File: config.mk
export PLATFORM = asap7
export DESIGN_NAME = restoring_divider_8by4_flat
export DESIGN_NICKNAME = d
export VERILOG_FILES = /design/src/rtl/div_pkg.sv /design/src/rtl/restoring_divider_8by4_if.sv /design/src/rtl/div_step.sv /design/src/rtl/restoring_divider_8by4.sv /design/src/flat_wrapper.sv
export SDC_FILE = /design/constraint.sdc
export NUM_CORES = 1
export LEC_CHECK = 0
export BUFFER_PORTS_ARGS = -buffer_cell BUFx2_ASAP7_75t_R
export CAP_MARGIN = 15
export CORE_MARGIN = 1
export CORE_UTILIZATION = 55
export CORNER = WC
export CTS_CLUSTER_DIAMETER = 40
export DETAILED_ROUTE_END_ITERATION = 8
export GPL_TIMING_DRIVEN = 0
export PLACE_DENSITY = 0.85
export SYNTH_ARGS = -nofsm -noshare
export SYNTH_HDL_FRONTEND = slang
export SYNTH_SLANG_ARGS = --single-unit
File: constraint.sdc
# times in ps, capacitances in fF
create_clock -name clk -period 1100 [get_ports clk]
set_input_delay 220 -clock clk [delete_from_list [all_inputs] [get_ports clk]]
set_output_delay 220 -clock clk [all_outputs]
set_load 5 [all_outputs]
File: src/rtl/div_pkg.sv
// ------------------------------------------------------------------
// div_pkg: shared FSM states and widths for the restoring divider. Rev 1.0
// ------------------------------------------------------------------
`default_nettype none

package div_pkg;

  localparam int N_W_DEF = 8;
  localparam int D_W_DEF = 4;

  function automatic int cnt_w(input int n);
    return $clog2(n + 1);
  endfunction

  localparam int CNT_W_DEF = cnt_w(N_W_DEF);

  typedef enum logic [1:0] {
    IDLE = 2'd0,
    RUN  = 2'd1,
    DONE = 2'd2
  } state_t;

endpackage

`default_nettype wire

File: src/rtl/restoring_divider_8by4_if.sv
// ------------------------------------------------------------------
// restoring_divider_8by4_if: request/result bundle of the divider. Rev 1.0
// ------------------------------------------------------------------
`default_nettype none

interface restoring_divider_8by4_if
  import div_pkg::*;
#(
  parameter int N_W = N_W_DEF,
  parameter int D_W = D_W_DEF
);

  logic           start;
  logic [N_W-1:0] dividend;
  logic [D_W-1:0] divisor;
  logic           busy;
  logic           done;
  logic [N_W-1:0] quotient;
  logic [D_W-1:0] remainder;
  logic           div_by_zero;

  modport master (
    output start, dividend, divisor,
    input  busy, done, quotient, remainder, div_by_zero
  );

  modport slave (
    input  start, dividend, divisor,
    output busy, done, quotient, remainder, div_by_zero
  );

endinterface

`default_nettype wire

File: src/rtl/div_step.sv
// ------------------------------------------------------------------
// div_step: one restoring compare/subtract on a D_W+1 bit partial remainder. Rev 1.0
// ------------------------------------------------------------------
`default_nettype none

module div_step
  import div_pkg::*;
#(
  parameter int D_W = D_W_DEF
) (
  input  wire logic [D_W:0]   i_pr,
  input  wire logic [D_W-1:0] i_divisor,
  output logic      [D_W-1:0] o_rem,
  output logic                o_qbit
);

  logic w_ge;

  assign w_ge   = (i_pr >= {1'b0, i_divisor});
  assign o_qbit = w_ge;
  // After a successful subtract the result is below the divisor, so the top bit is always zero.
  assign o_rem  = w_ge ? D_W'(i_pr - {1'b0, i_divisor}) : i_pr[D_W-1:0];

endmodule

`default_nettype wire

File: src/rtl/restoring_divider_8by4.sv
// ------------------------------------------------------------------
// restoring_divider_8by4: N_W/D_W unsigned restoring divider, one quotient bit per cycle. Rev 1.0
// ------------------------------------------------------------------
`default_nettype none

module restoring_divider_8by4
  import div_pkg::*;
#(
  parameter int N_W = N_W_DEF,
  parameter int D_W = D_W_DEF
) (
  input wire logic              clk,
  input wire logic              rst_n,
  restoring_divider_8by4_if.slave bus
);

  localparam int                CNT_W  = cnt_w(N_W);
  localparam logic [CNT_W-1:0] c_last = CNT_W'(N_W - 1);
  localparam logic [CNT_W-1:0] c_max  = CNT_W'(N_W);

  state_t           r_state;
  logic [N_W-1:0]   r_q;
  logic [D_W-1:0]   r_r;
  logic [D_W-1:0]   r_div;
  logic [CNT_W-1:0] r_cnt;
  logic [N_W-1:0]   r_quot;
  logic [D_W-1:0]   r_rem;
  logic             r_dbz;
  logic             r_busy;
  logic             r_done;

  logic [D_W:0]     w_pr;
  logic [D_W-1:0]   w_rem;
  logic             w_qbit;
  logic [N_W-1:0]   w_q_next;

  assign w_pr     = {r_r, r_q[N_W-1]};
  assign w_q_next = {r_q[N_W-2:0], w_qbit};

  div_step #(.D_W(D_W)) u_step (
    .i_pr      (w_pr),
    .i_divisor (r_div),
    .o_rem     (w_rem),
    .o_qbit    (w_qbit)
  );

  // Results latch on DONE entry; the done pulse follows one cycle later.
  always_ff @(posedge clk or negedge rst_n) begin
    if (!rst_n) begin
      r_state <= IDLE;
      r_q     <= '0;
      r_r     <= '0;
      r_div   <= '0;
      r_cnt   <= '0;
      r_quot  <= '0;
      r_rem   <= '0;
      r_dbz   <= 1'b0;
      r_busy  <= 1'b0;
      r_done  <= 1'b0;
    end else begin
      r_done <= (r_state == DONE);
      case (r_state)
        IDLE: begin
          if (bus.start) begin
            r_q   <= bus.dividend;
            r_div <= bus.divisor;
            r_r   <= '0;
            r_cnt <= '0;
            if (bus.divisor == '0) begin
              r_state <= DONE;
              r_quot  <= '1;
              r_rem   <= bus.dividend[D_W-1:0];
              r_dbz   <= 1'b1;
            end else begin
              r_state <= RUN;
              r_busy  <= 1'b1;
            end
          end
        end
        RUN: begin
          r_q <= w_q_next;
          r_r <= w_rem;
          if (r_cnt != c_max) r_cnt <= r_cnt + CNT_W'(1);
          if (r_cnt == c_last) begin
            r_state <= DONE;
            r_busy  <= 1'b0;
            r_quot  <= w_q_next;
            r_rem   <= w_rem;
            r_dbz   <= 1'b0;
          end
        end
        DONE:    r_state <= IDLE;
        default: r_state <= IDLE;
      endcase
    end
  end

  assign bus.busy        = r_busy;
  assign bus.done        = r_done;
  assign bus.quotient    = r_quot;
  assign bus.remainder   = r_rem;
  assign bus.div_by_zero = r_dbz;

endmodule

`default_nettype wire

File: src/flat_wrapper.sv
// flat-port wrapper written by rule: the top's interface ports become plain ports
module restoring_divider_8by4_flat import div_pkg::*;
#(
  parameter int N_W = N_W_DEF,
  parameter int D_W = D_W_DEF
)
  (clk, rst_n, bus_start, bus_dividend, bus_divisor, bus_busy, bus_done, bus_quotient, bus_remainder, bus_div_by_zero);
  restoring_divider_8by4_if #(.N_W(N_W), .D_W(D_W)) bus_i ();
  input wire logic clk;
  input wire logic rst_n;
  input wire logic [$bits(bus_i.start)-1:0] bus_start;
  input wire logic [$bits(bus_i.dividend)-1:0] bus_dividend;
  input wire logic [$bits(bus_i.divisor)-1:0] bus_divisor;
  output wire logic [$bits(bus_i.busy)-1:0] bus_busy;
  output wire logic [$bits(bus_i.done)-1:0] bus_done;
  output wire logic [$bits(bus_i.quotient)-1:0] bus_quotient;
  output wire logic [$bits(bus_i.remainder)-1:0] bus_remainder;
  output wire logic [$bits(bus_i.div_by_zero)-1:0] bus_div_by_zero;
  assign bus_i.start = bus_start;
  assign bus_i.dividend = bus_dividend;
  assign bus_i.divisor = bus_divisor;
  assign bus_busy = bus_i.busy;
  assign bus_done = bus_i.done;
  assign bus_quotient = bus_i.quotient;
  assign bus_remainder = bus_i.remainder;
  assign bus_div_by_zero = bus_i.div_by_zero;
  restoring_divider_8by4 #(.N_W(N_W), .D_W(D_W)) u_core (.clk(clk), .rst_n(rst_n), .bus(bus_i));
endmodule
==> impl_metrics.py, run 1 <==
metrics = {
    "place": {
        "hpwlAfterDp_um": 390,
        "dp_slack_ps": 551,
        "dp_cells": 326,
        "gp_congestion": 0.504,
        "port_buffers": 29,
    },
    "clock_network": {
        "cts_made_buffers": 5,
        "cts_setup_buffers": 0,
        "clk_pin_slew_ps": 59,
        "cts_sinks": 37,
        "cts_root_buf": "BUFx2",
        "ctsHoldBuffers": 0,
        "htreeDepth": 2,
        "cts_tree": "done",
        "cts_resized": 0,
        "insertion_delay_ps": 80,
        "cts_buffer_depth": 2,
    },
    "die": {
        "row_count": 27,
        "start_util_pct": 56.6,
        "die_w_um": 9.42,
        "die_h_um": 9.42,
        "num_io_pins": 30,
        "coreArea_um2": 53.5,
        "die_area_um2": 88.8,
    },
    "cells_and_area": {
        "drive_gt1_share_pct": 30.7,
        "final_cells": 334,
        "fin_util_pct": 68.0,
        "multi_input_area_um2": 13.5,
        "final.fill_count": 295,
        "regArea_um2": 14.0,
        "diodes": 0,
        "syn_to_final_growth_pct": 20.2,
        "final_nets": 295,
    },
    "yosys": {
        "synthTopCellsByArea": "DFFASRHQNx1, NAND2x1, AO21x1",
        "yosysMostFrequentCell": "DFFASRHQNx1",
        "synthTopCellsByCount": "DFFASRHQNx1, INVx1, NAND2x1, AO21x1",
        "avgSynthCellArea_um2": 0.146,
        "synthFlopType": "DFFASRHQNx1",
        "yosys.area.top_type": "DFFASRHQNx1",
        "netlist_instances": 207,
        "yosysTopAreaCellShare_pct": 46.3,
        "yosysWarnings": 1,
        "ys_seq_area_share_pct": 46.3,
        "synth_cell_types": 32,
        "synthArstFlopShare_pct": 100,
        "ys_ff_latch": 37,
        "netlist_area_um2": 30.3,
    },
    "critical_path": {
        "cp_max_fo": 2,
        "crit_path_cell_trace": "INVx1, BUFx2",
        "worst-path-buf-inv": 2,
        "worstRegToRegCells": 7,
        "cp-startpoint": "u_core.bus.quotient[5]",
        "max_stage_delay_ps": 111,
        "r2r-start": "u_core.r_cnt[0]",
        "r2r_end": "u_core.bus.remainder[0]",
        "cp.depth": 2,
        "critical_path.top_delay_family": "flip-flops",
        "setup.worst_path.end_class": "output port",
        "r2r_slack_ps": 632,
        "required_ps": 880,
        "worstSetupEndpoint": "bus_quotient[5]",
        "cp.arrival_ps": 257,
        "slowest_stage": "DFFASRHQNx1",
        "start_kind": "register",
        "critPathKind": "reg2out",
    },
    "routing": {
        "drtIter0Drc": 54,
        "viasPerCell": 6.22,
        "dr.pass1.iters": 3,
        "m2_length_um": 189,
        "via_count": 2078,
        "wl_per_cell_um": 1.51,
        "wl_m3_um": 249,
        "post-route-drc-count": 0,
        "route.m4.wl_um": 52,
        "postRouteAntennaNets": 0,
        "wl_um": 505,
    },
    "worst_hold_path": {
        "hold_path.class": "reg2reg",
        "hold_path_startpoint": "u_core.bus.quotient[5]",
    },
    "sta": {
        "setup_viol": 0,
        "fin_tns_setup_ps": 0,
        "hold_ws_ps": 82.9,
        "rsz0062_at_grt": "false",
        "final_max_slew_viol_count": 0,
        "skew_ps": 9.07,
        "slew_headroom_pct": 23.3,
        "finalHoldViolations": 0,
        "min_period_over_period_pct": 43.3,
        "max_freq_mhz": 2100,
        "setup_slack_ps": 623,
        "worst_slew_pin_slew_ps": 245,
        "period_minus_slack_ps": 477,
    },
    "grt": {
        "grt_remaining_overflow": 0,
        "grt_max_degree": 38,
        "grt_util_all_layers_pct": 7.38,
        "grt_pass1_wl_um": 832,
        "grt_pass1_vias": 1969,
    },
    "outcome": {
        "status": "finished clean",
    },
    "pwr": {
        "ir_drop_uv": 1440,
        "power_leakage_nw": 329,
        "powerDensity_nw_per_um2": 5600,
    },
    "job": {
        "drv_cap": 0,
    },
}
flip-flops by register name, indices dropped and copies added, names as in the netlist:
register	flops
u_core.bus.quotient	8
u_core.r_r	4
u_core.r_cnt	4
u_core.bus.div_by_zero	1
u_core.bus.done	1
u_core.r_div	4
u_core.r_state	2
u_core.r_q	8
u_core.bus.remainder	4
u_core.bus.busy	1
final cells by class:
cell class / instances / area share, %
clock buffers: 7 / 2.04
repair buffers: 29 / 5.80
plain buffers: 11 / 3.44
well taps: 54 / 4.32
multi-input cells: 126 / 37.1
flip-flops and latches: 37 / 38.5
clock inverters: 1 / 0.280
tie cells: 37 / 4.44
inverters: 32 / 4.00
routing by layer:
layer  global-route usage (%)  vias up  share of wire, %
M1                          -      808                 -
M2                       15.6     1155                37
M3                       14.8       99                49
M4                       2.89       16                10
M5                       2.68        0               2.8
M6                          0        0                 0
M7                          0        -                 0
placed cells by master, fill, tap and decap left out, types with 2 or more instances in the layout:
| cell type | instances |
|---|---|
| AND2x2 | 9 |
| AND3x1 | 13 |
| AND4x1 | 2 |
| AO21x1 | 19 |
| AO221x1 | 3 |
| AO32x1 | 2 |
| AOI21x1 | 12 |
| AOI22x1 | 2 |
| BUFx2 | 40 |
| BUFx6f | 3 |
| DFFASRHQNx1 | 37 |
| INVx1 | 31 |
| INVx5 | 2 |
| NAND2x1 | 20 |
| NOR2x1 | 4 |
| OA211x2 | 13 |
| OA21x2 | 5 |
| OA31x2 | 5 |
| OAI21x1 | 3 |
| OR3x1 | 3 |
| OR4x1 | 2 |
| TIEHIx1 | 37 |
| XNOR2x2 | 2 |
kinds of logic (layout without fill, tap and decap cells):
kind of cell             count (synthesis)  in the layout  share of synthesized area [%]
AO/OA/AOI/OAI                           66             66                           25.6
AND/OR/NAND/NOR                         56             56                           16.7
buffers and inverters                   43             80                           8.95
other                                    1             37                          0.144
XOR/XNOR                                 3              3                           1.59
adder cells (fa/ha/maj)                  1              1                          0.673
flip-flops                              37             37                           46.3
report_power, final:
| group | total (mW) | leakage (nW) | switching [mW] | internal [mW] |
|---|---|---|---|---|
| Combinational | 0.119 | 223 | 0.0629 | 0.0560 |
| Clock | 0.0199 | 14.0 | 0.0104 | 0.00949 |
| Sequential | 0.0649 | 91.8 | 0.0119 | 0.0529 |
how the worst min path moves through the flow:
stage | to | slack, ps | cells past startpoint
finish | u_core.bus.quotient[5] | 83 | 1
global route | u_core.bus.quotient[6] | 86 | 1
global placement | u_core.bus.div_by_zero | 84 | 1
CTS | u_core.bus.div_by_zero | 83 | 1
detailed placement | u_core.bus.div_by_zero | 83 | 1
floorplan | u_core.bus.div_by_zero | 80 | 1
through the flow:
stage / area [um2] / power (mW)
floorplan: 31.9 / 0.167
global placement: 35.6 / 0.183
detailed placement: 35.6 / 0.184
CTS: 36.4 / 0.204
global route: 36.4 / 0.211
finish: 36.4 / 0.204
Note: power is estimated with default switching activity, not from simulation.
==> inputs of run 2 (changes only) <==
Settings changed: CORE_UTILIZATION 55 to 52, PLACE_DENSITY 0.85 to 0.84.
Clock period 1100 ps to 430 ps, I/O delays scaled along.
==> run 2 against run 1 <==
Effect of this change: the flow now finishes with violations (setup timing); clock power up 120%; clock skew down 0.50 ps; via count rose by 3.0%; highest routed layer unchanged.
==> impl_metrics.py, run 2 (synthesis gave the netlist of run 1 again) <==
metrics = {
    "outcome": {
        "status": "finished, violations left",
        "violations": "setup timing",
    },
    "cells_and_area": {
        "final.fill_count": 314,
        "drive_gt1_share_pct": 33.8,
        "diodes": 0,
        "design_area_um2": 37.2,
        "layout_commonest_cell": "BUFx2",
        "syn_to_final_growth_pct": 22.8,
        "final_nets": 305,
        "multi_input_area_um2": 13.6,
        "regArea_um2": 14.0,
        "final_cell_mix": "BUFx2, DFFASRHQNx1, TIEHIx1",
    },
    "sta": {
        "period_minus_slack_ps": 436,
        "max_freq_mhz": 2290,
        "slew_headroom_pct": 23.9,
        "min_period_over_period_pct": 101,
        "skew_ps": 8.57,
        "rsz0062_at_grt": "true",
        "finalHoldViolations": 0,
        "worst_slew_pin_slew_ps": 244,
        "setup_viol": 4,
        "final_max_slew_viol_count": 0,
        "setup_slack_ps": -6.16,
    },
    "job": {
        "drv_cap": 0,
    },
    "pwr": {
        "ir_drop_uv": 3870,
        "totalPowerFinal_mw": 0.529,
        "powerDensity_nw_per_um2": 14200,
        "power_leakage_nw": 342,
    },
    "clock_network": {
        "cts_root_buf": "BUFx2",
        "ctsHoldBuffers": 0,
        "cts_sinks": 37,
        "clk_pin_slew_ps": 55,
        "cts_made_buffers": 5,
        "htreeDepth": 2,
        "cts_buffer_depth": 2,
        "insertion_delay_ps": 80,
        "cts_tree": "done",
    },
    "critical_path": {
        "critical_path.top_delay_family": "simple AND/OR/NAND/NOR gates",
        "max_stage_delay_ps": 110,
        "start_kind": "register",
        "worst-path-buf-inv": 2,
        "critPathKind": "reg2reg",
        "slowest_stage": "DFFASRHQNx1",
        "crit_path_cell_trace": "OR3x1, OR4x1, AO32x1, BUFx6f, BUFx12f, NAND2x1, OA31x2",
        "required_ps": 482,
        "cp.arrival_ps": 489,
        "setup.worst_path.end_class": "register",
        "cp_max_fo": 7,
    },
    "die": {
        "coreArea_um2": 55.1,
        "row_count": 27,
        "start_util_pct": 55.0,
        "die_w_um": 9.63,
        "die_h_um": 9.63,
        "num_io_pins": 30,
        "die_area_um2": 92.8,
    },
    "routing": {
        "drtIter0Drc": 52,
        "via_count": 2140,
        "post-route-drc-count": 0,
        "postRouteAntennaNets": 0,
        "dr.pass1.iters": 2,
        "viasPerCell": 6.22,
        "wl_per_cell_um": 1.54,
        "wl_um": 529,
    },
    "place": {
        "port_buffers": 29,
        "hpwlAfterDp_um": 395,
        "gp_congestion": 0.496,
        "dpl_cell_area_um2": 35.7,
        "dp_slack_ps": -16.9,
    },
    "grt": {
        "grt_util_all_layers_pct": 7.54,
        "grt_pass1_wl_um": 880,
        "grt_pass1_vias": 1970,
        "grt_max_degree": 38,
        "grt_remaining_overflow": 0,
    },
    "worst_hold_path": {
        "hold_path.class": "in2async",
    },
}
==> run 2: changes by cell type in the layout (fill, tap and decap cells not counted) <==
cell     previous run  this run
BUFx10              1         0
BUFx12f             1         2
BUFx2              40        47
BUFx3               0         3
BUFx6f              3         2
INVx1              31        30
INVx2               0         1
INVx3               0         1
INVx4               0         1
INVx5               2         1
NAND2x1            20        19
NAND2x2             0         1
==> run 2: stage by stage <==
stage          util, %  hold WS, ps  TNS (ps)  instances
2_1_floorplan        -         57.8         0        243
3_3_place_gp      64.8         83.9     -50.1        326
3_5_place_dp      64.8         82.5      -120        326
4_1_cts           67.1         42.9         0        341
5_1_grt           67.6         39.2     -97.6        344
6_report          67.6         40.4     -20.7        344
==> run 2: final timing paths <==
path,from,to,slack (ps),cells after the start
max,u_core.r_cnt[0],u_core.bus.remainder[0],-6,7
min,rst_n,u_core.bus.quotient[5],40,1
max reg2reg,u_core.r_cnt[0],u_core.bus.remainder[0],-6,7
min reg2reg,u_core.bus.quotient[3],u_core.bus.quotient[3],83,1
max in group asynchronous,rst_n,u_core.r_div[3],325,1
min in group clk,bus_divisor[0],u_core.bus.div_by_zero,43,3
==> run 2: repair_timing <==
item,4_1_cts,5_1_grt
gates resized for setup,2,1
pin swaps,1,3
setup buffers,7,3
setup endpoints to repair,17,6
==> run 2: power by group <==
| group | switching (mW) | internal (mW) |
|---|---|---|
| Clock | 0.0266 | 0.0172 |
| Combinational | 0.168 | 0.153 |
| Sequential | 0.0291 | 0.135 |
| Total | 0.224 | 0.305 |
==> run 2: final cells by class <==
type | count | share of cell area, %
flip-flops and latches | 37 | 37.7
multi-input cells | 126 | 36.5
repair buffers | 39 | 7.75
tie cells | 37 | 4.35
well taps | 54 | 4.23
inverters | 32 | 3.95
plain buffers | 11 | 3.68
clock buffers | 6 | 1.45
clock inverters | 2 | 0.431
==> run 2: routing by layer <==
layer  up-vias  global-route usage [%]  routed length, um
M4          17                    2.63                 48
M6           0                       0                  0
M1         828                       -                  -
M5           0                    1.99                 12
M3         117                    15.5                267
M2        1178                    16.6                200
M7           -                       0                  0
==> inputs of run 3 (changes only) <==
Settings changed: ABC_AREA from default to 1.
==> run 3 against run 2 <==
Effect of this change: first-iteration DRC count is 58% lower; the run now ends clean; largest cell class unchanged; total power is 0.51% higher; critical endpoint is now u_core.bus.remainder[2]; synthesized cell count is 8.7% higher.
==> impl_metrics.py, run 3 <==
metrics = {
    "outcome": {
        "status": "finished clean",
    },
    "yosys": {
        "synthFlopType": "DFFASRHQNx1",
        "netlist_area_um2": 30.0,
        "ys_seq_area_share_pct": 46.7,
        "yosysMostFrequentCell": "INVx1",
        "synthTopCellsByArea": "DFFASRHQNx1, NOR2x1, AO21x1",
        "synthTopCellsByCount": "INVx1, DFFASRHQNx1, NOR2x1, AO21x1, AND2x2",
        "yosysTopAreaCellShare_pct": 46.7,
        "avgSynthCellArea_um2": 0.134,
        "synth_cell_types": 28,
        "yosysWarnings": 1,
        "ys_ff_latch": 37,
        "synthArstFlopShare_pct": 100,
        "netlist_instances": 225,
        "yosys.area.top_type": "DFFASRHQNx1",
    },
    "pwr": {
        "netSwitchingPower_mw": 0.240,
        "p_int_mw": 0.291,
        "swShare_pct": 45.2,
        "power_leakage_nw": 311,
        "p_comb_share_pct": 61.4,
        "seqPwrFrac_pct": 30.5,
        "totalPowerFinal_mw": 0.532,
        "pwr-share-clk_pct": 8.1,
        "ir_drop_uv": 3470,
        "powerDensity_nw_per_um2": 14700,
    },
    "die": {
        "row_count": 27,
        "die_h_um": 9.60,
        "coreArea_um2": 55.1,
        "start_util_pct": 54.5,
        "die_w_um": 9.60,
        "die_area_um2": 92.2,
        "num_io_pins": 30,
    },
    "cells_and_area": {
        "syn_to_final_growth_pct": 20.1,
        "layout_commonest_cell": "INVx1",
        "diodes": 0,
        "final_nets": 314,
        "final_cell_mix": "INVx1, BUFx2, DFFASRHQNx1, TIEHIx1, NOR2x1",
        "drive_gt1_share_pct": 27.1,
    },
    "clock_network": {
        "cts_made_buffers": 5,
        "cts_sinks": 37,
        "cts_root_buf": "BUFx2",
        "cts_resized": 0,
        "insertion_delay_ps": 78,
        "ctsHoldBuffers": 0,
        "cts_buffer_depth": 2,
        "cts_setup_buffers": 0,
        "clk_pin_slew_ps": 49,
        "htreeDepth": 2,
        "cts_tree": "done",
    },
    "routing": {
        "drtIter0Drc": 22,
        "wl_um": 481,
        "via_count": 2005,
        "post-route-drc-count": 0,
        "viasPerCell": 5.68,
        "dr.pass1.iters": 2,
        "postRouteAntennaNets": 0,
        "wl_per_cell_um": 1.36,
    },
    "grt": {
        "grt_remaining_overflow": 0,
        "grt_pass1_wl_um": 815,
        "grt_util_all_layers_pct": 7.05,
        "grt_pass1_vias": 1859,
        "grt_max_degree": 38,
    },
    "sta": {
        "min_period_over_period_pct": 95.8,
        "finalHoldViolations": 0,
        "hold_ws_ps": 33.6,
        "skew_ps": 8.46,
        "fin_tns_setup_ps": 0,
        "max_freq_mhz": 2430,
        "slew_headroom_pct": 23.0,
        "period_minus_slack_ps": 412,
        "worst_slew_pin_slew_ps": 246,
        "final_max_slew_viol_count": 0,
        "rsz0062_at_grt": "false",
        "setup_viol": 0,
    },
    "critical_path": {
        "cp.arrival_ps": 460,
        "required_ps": 478,
        "cp_max_fo": 9,
        "critPathKind": "reg2reg",
        "r2r_slack_ps": 18,
        "setup.worst_path.end_class": "register",
        "start_kind": "register",
    },
    "place": {
        "port_buffers": 29,
        "hpwlAfterDp_um": 383,
        "gp_congestion": 0.498,
    },
    "worst_hold_path": {
        "hold_path.class": "in2reg",
    },
    "job": {
        "drv_cap": 0,
    },
}
run 3: cell count changes in the layout (fill, tap and decap cells not counted), sizes merged, moves of 9 or more:
| cell | before | now |
|---|---|---|
| AND3 | 13 | 2 |
| INV | 34 | 53 |
| BUF | 56 | 42 |
| NOR2 | 4 | 29 |
| OA211 | 13 | 4 |
| AO21 | 19 | 28 |
| OAI21 | 3 | 13 |
run 3: logic make-up (layout without fill, tap and decap cells):
| family | Yosys count | in the layout | share of synthesized area, % |
|---|---|---|---|
| and+or+nand+nor | 64 | 64 | 19.7 |
| AOI/OAI and AO/OA | 61 | 61 | 21.0 |
| buffers and inverters | 57 | 95 | 9.61 |
| DFF | 37 | 37 | 46.7 |
| xor gates and xnor gates | 4 | 4 | 2.13 |
| adders and majority gates | 1 | 1 | 0.679 |
| other | 1 | 37 | 0.146 |
run 3: per-stage QoR:
stage / utilization [%] / setup WS (ps) / instance area (um2) / instances
after detailed placement: 64.1 / 7.54 / 35.3 / 344
after global routing: 65.5 / 3.39 / 36.1 / 353
after floorplan: - / 34.1 / 31.6 / 261
final: 65.5 / 18.1 / 36.1 / 353
after global placement: 64.1 / 12.1 / 35.3 / 344
after CTS: 65.3 / 1.72 / 36.0 / 352
run 3: worst paths after layout:
check                      cells past startpoint       startpoint                 endpoint
max in group asynchronous                      1            rst_n            u_core.r_r[0]
min reg2reg                                    1    u_core.r_r[3]            u_core.r_r[3]
min                                            2   bus_divisor[1]          u_core.r_div[1]
max reg2reg                                    8  u_core.r_div[0]  u_core.bus.remainder[2]
min in group asynchronous                      1            rst_n   u_core.bus.quotient[4]
max                                            8  u_core.r_div[0]  u_core.bus.remainder[2]
run 3: cell type report:
| class | count | area, um2 |
|---|---|---|
| Clock buffer | 7 | 0.612 |
| Inverter | 52 | 2.36 |
| Tap cell | 54 | 1.57 |
| Timing Repair Buffer | 30 | 2.20 |
| Clock inverter | 1 | 0.0729 |
| Fill cell | 299 | 19.0 |
| Tie cell | 37 | 1.62 |
| Multi-Input combinational cell | 130 | 13.1 |
| Buffer | 5 | 0.525 |
| Sequential cell | 37 | 14.0 |
run 3: power by group through the flow:
| stage | logic (mW) | registers [mW] | clock network [mW] |
|---|---|---|---|
| floorplan | 0.281 | 0.163 | 0 |
| global placement | 0.321 | 0.165 | 0 |
| detailed placement | 0.325 | 0.166 | 0 |
| CTS | 0.325 | 0.164 | 0.0436 |
| global route | 0.343 | 0.165 | 0.0461 |
| finish | 0.327 | 0.162 | 0.0430 |
run 3: critical path: stages, from the launching register on:
cell and delay [ps]:
DFFASRHQNx1 127, INVx3 23, NAND2x2 21, NAND2x2 24, AOI21x1 25, AOI21x1 64
AND2x2 52, OAI21x1 23, AOI21x1 22
run 3: routing by layer:
layer	track usage [%]	vias to the layer above	wire length, um
M6	0	0	0
M7	0	-	0
M3	13.9	105	233
M1	-	798	-
M4	2.97	16	56
M2	15.5	1086	176
M5	2.14	0	14
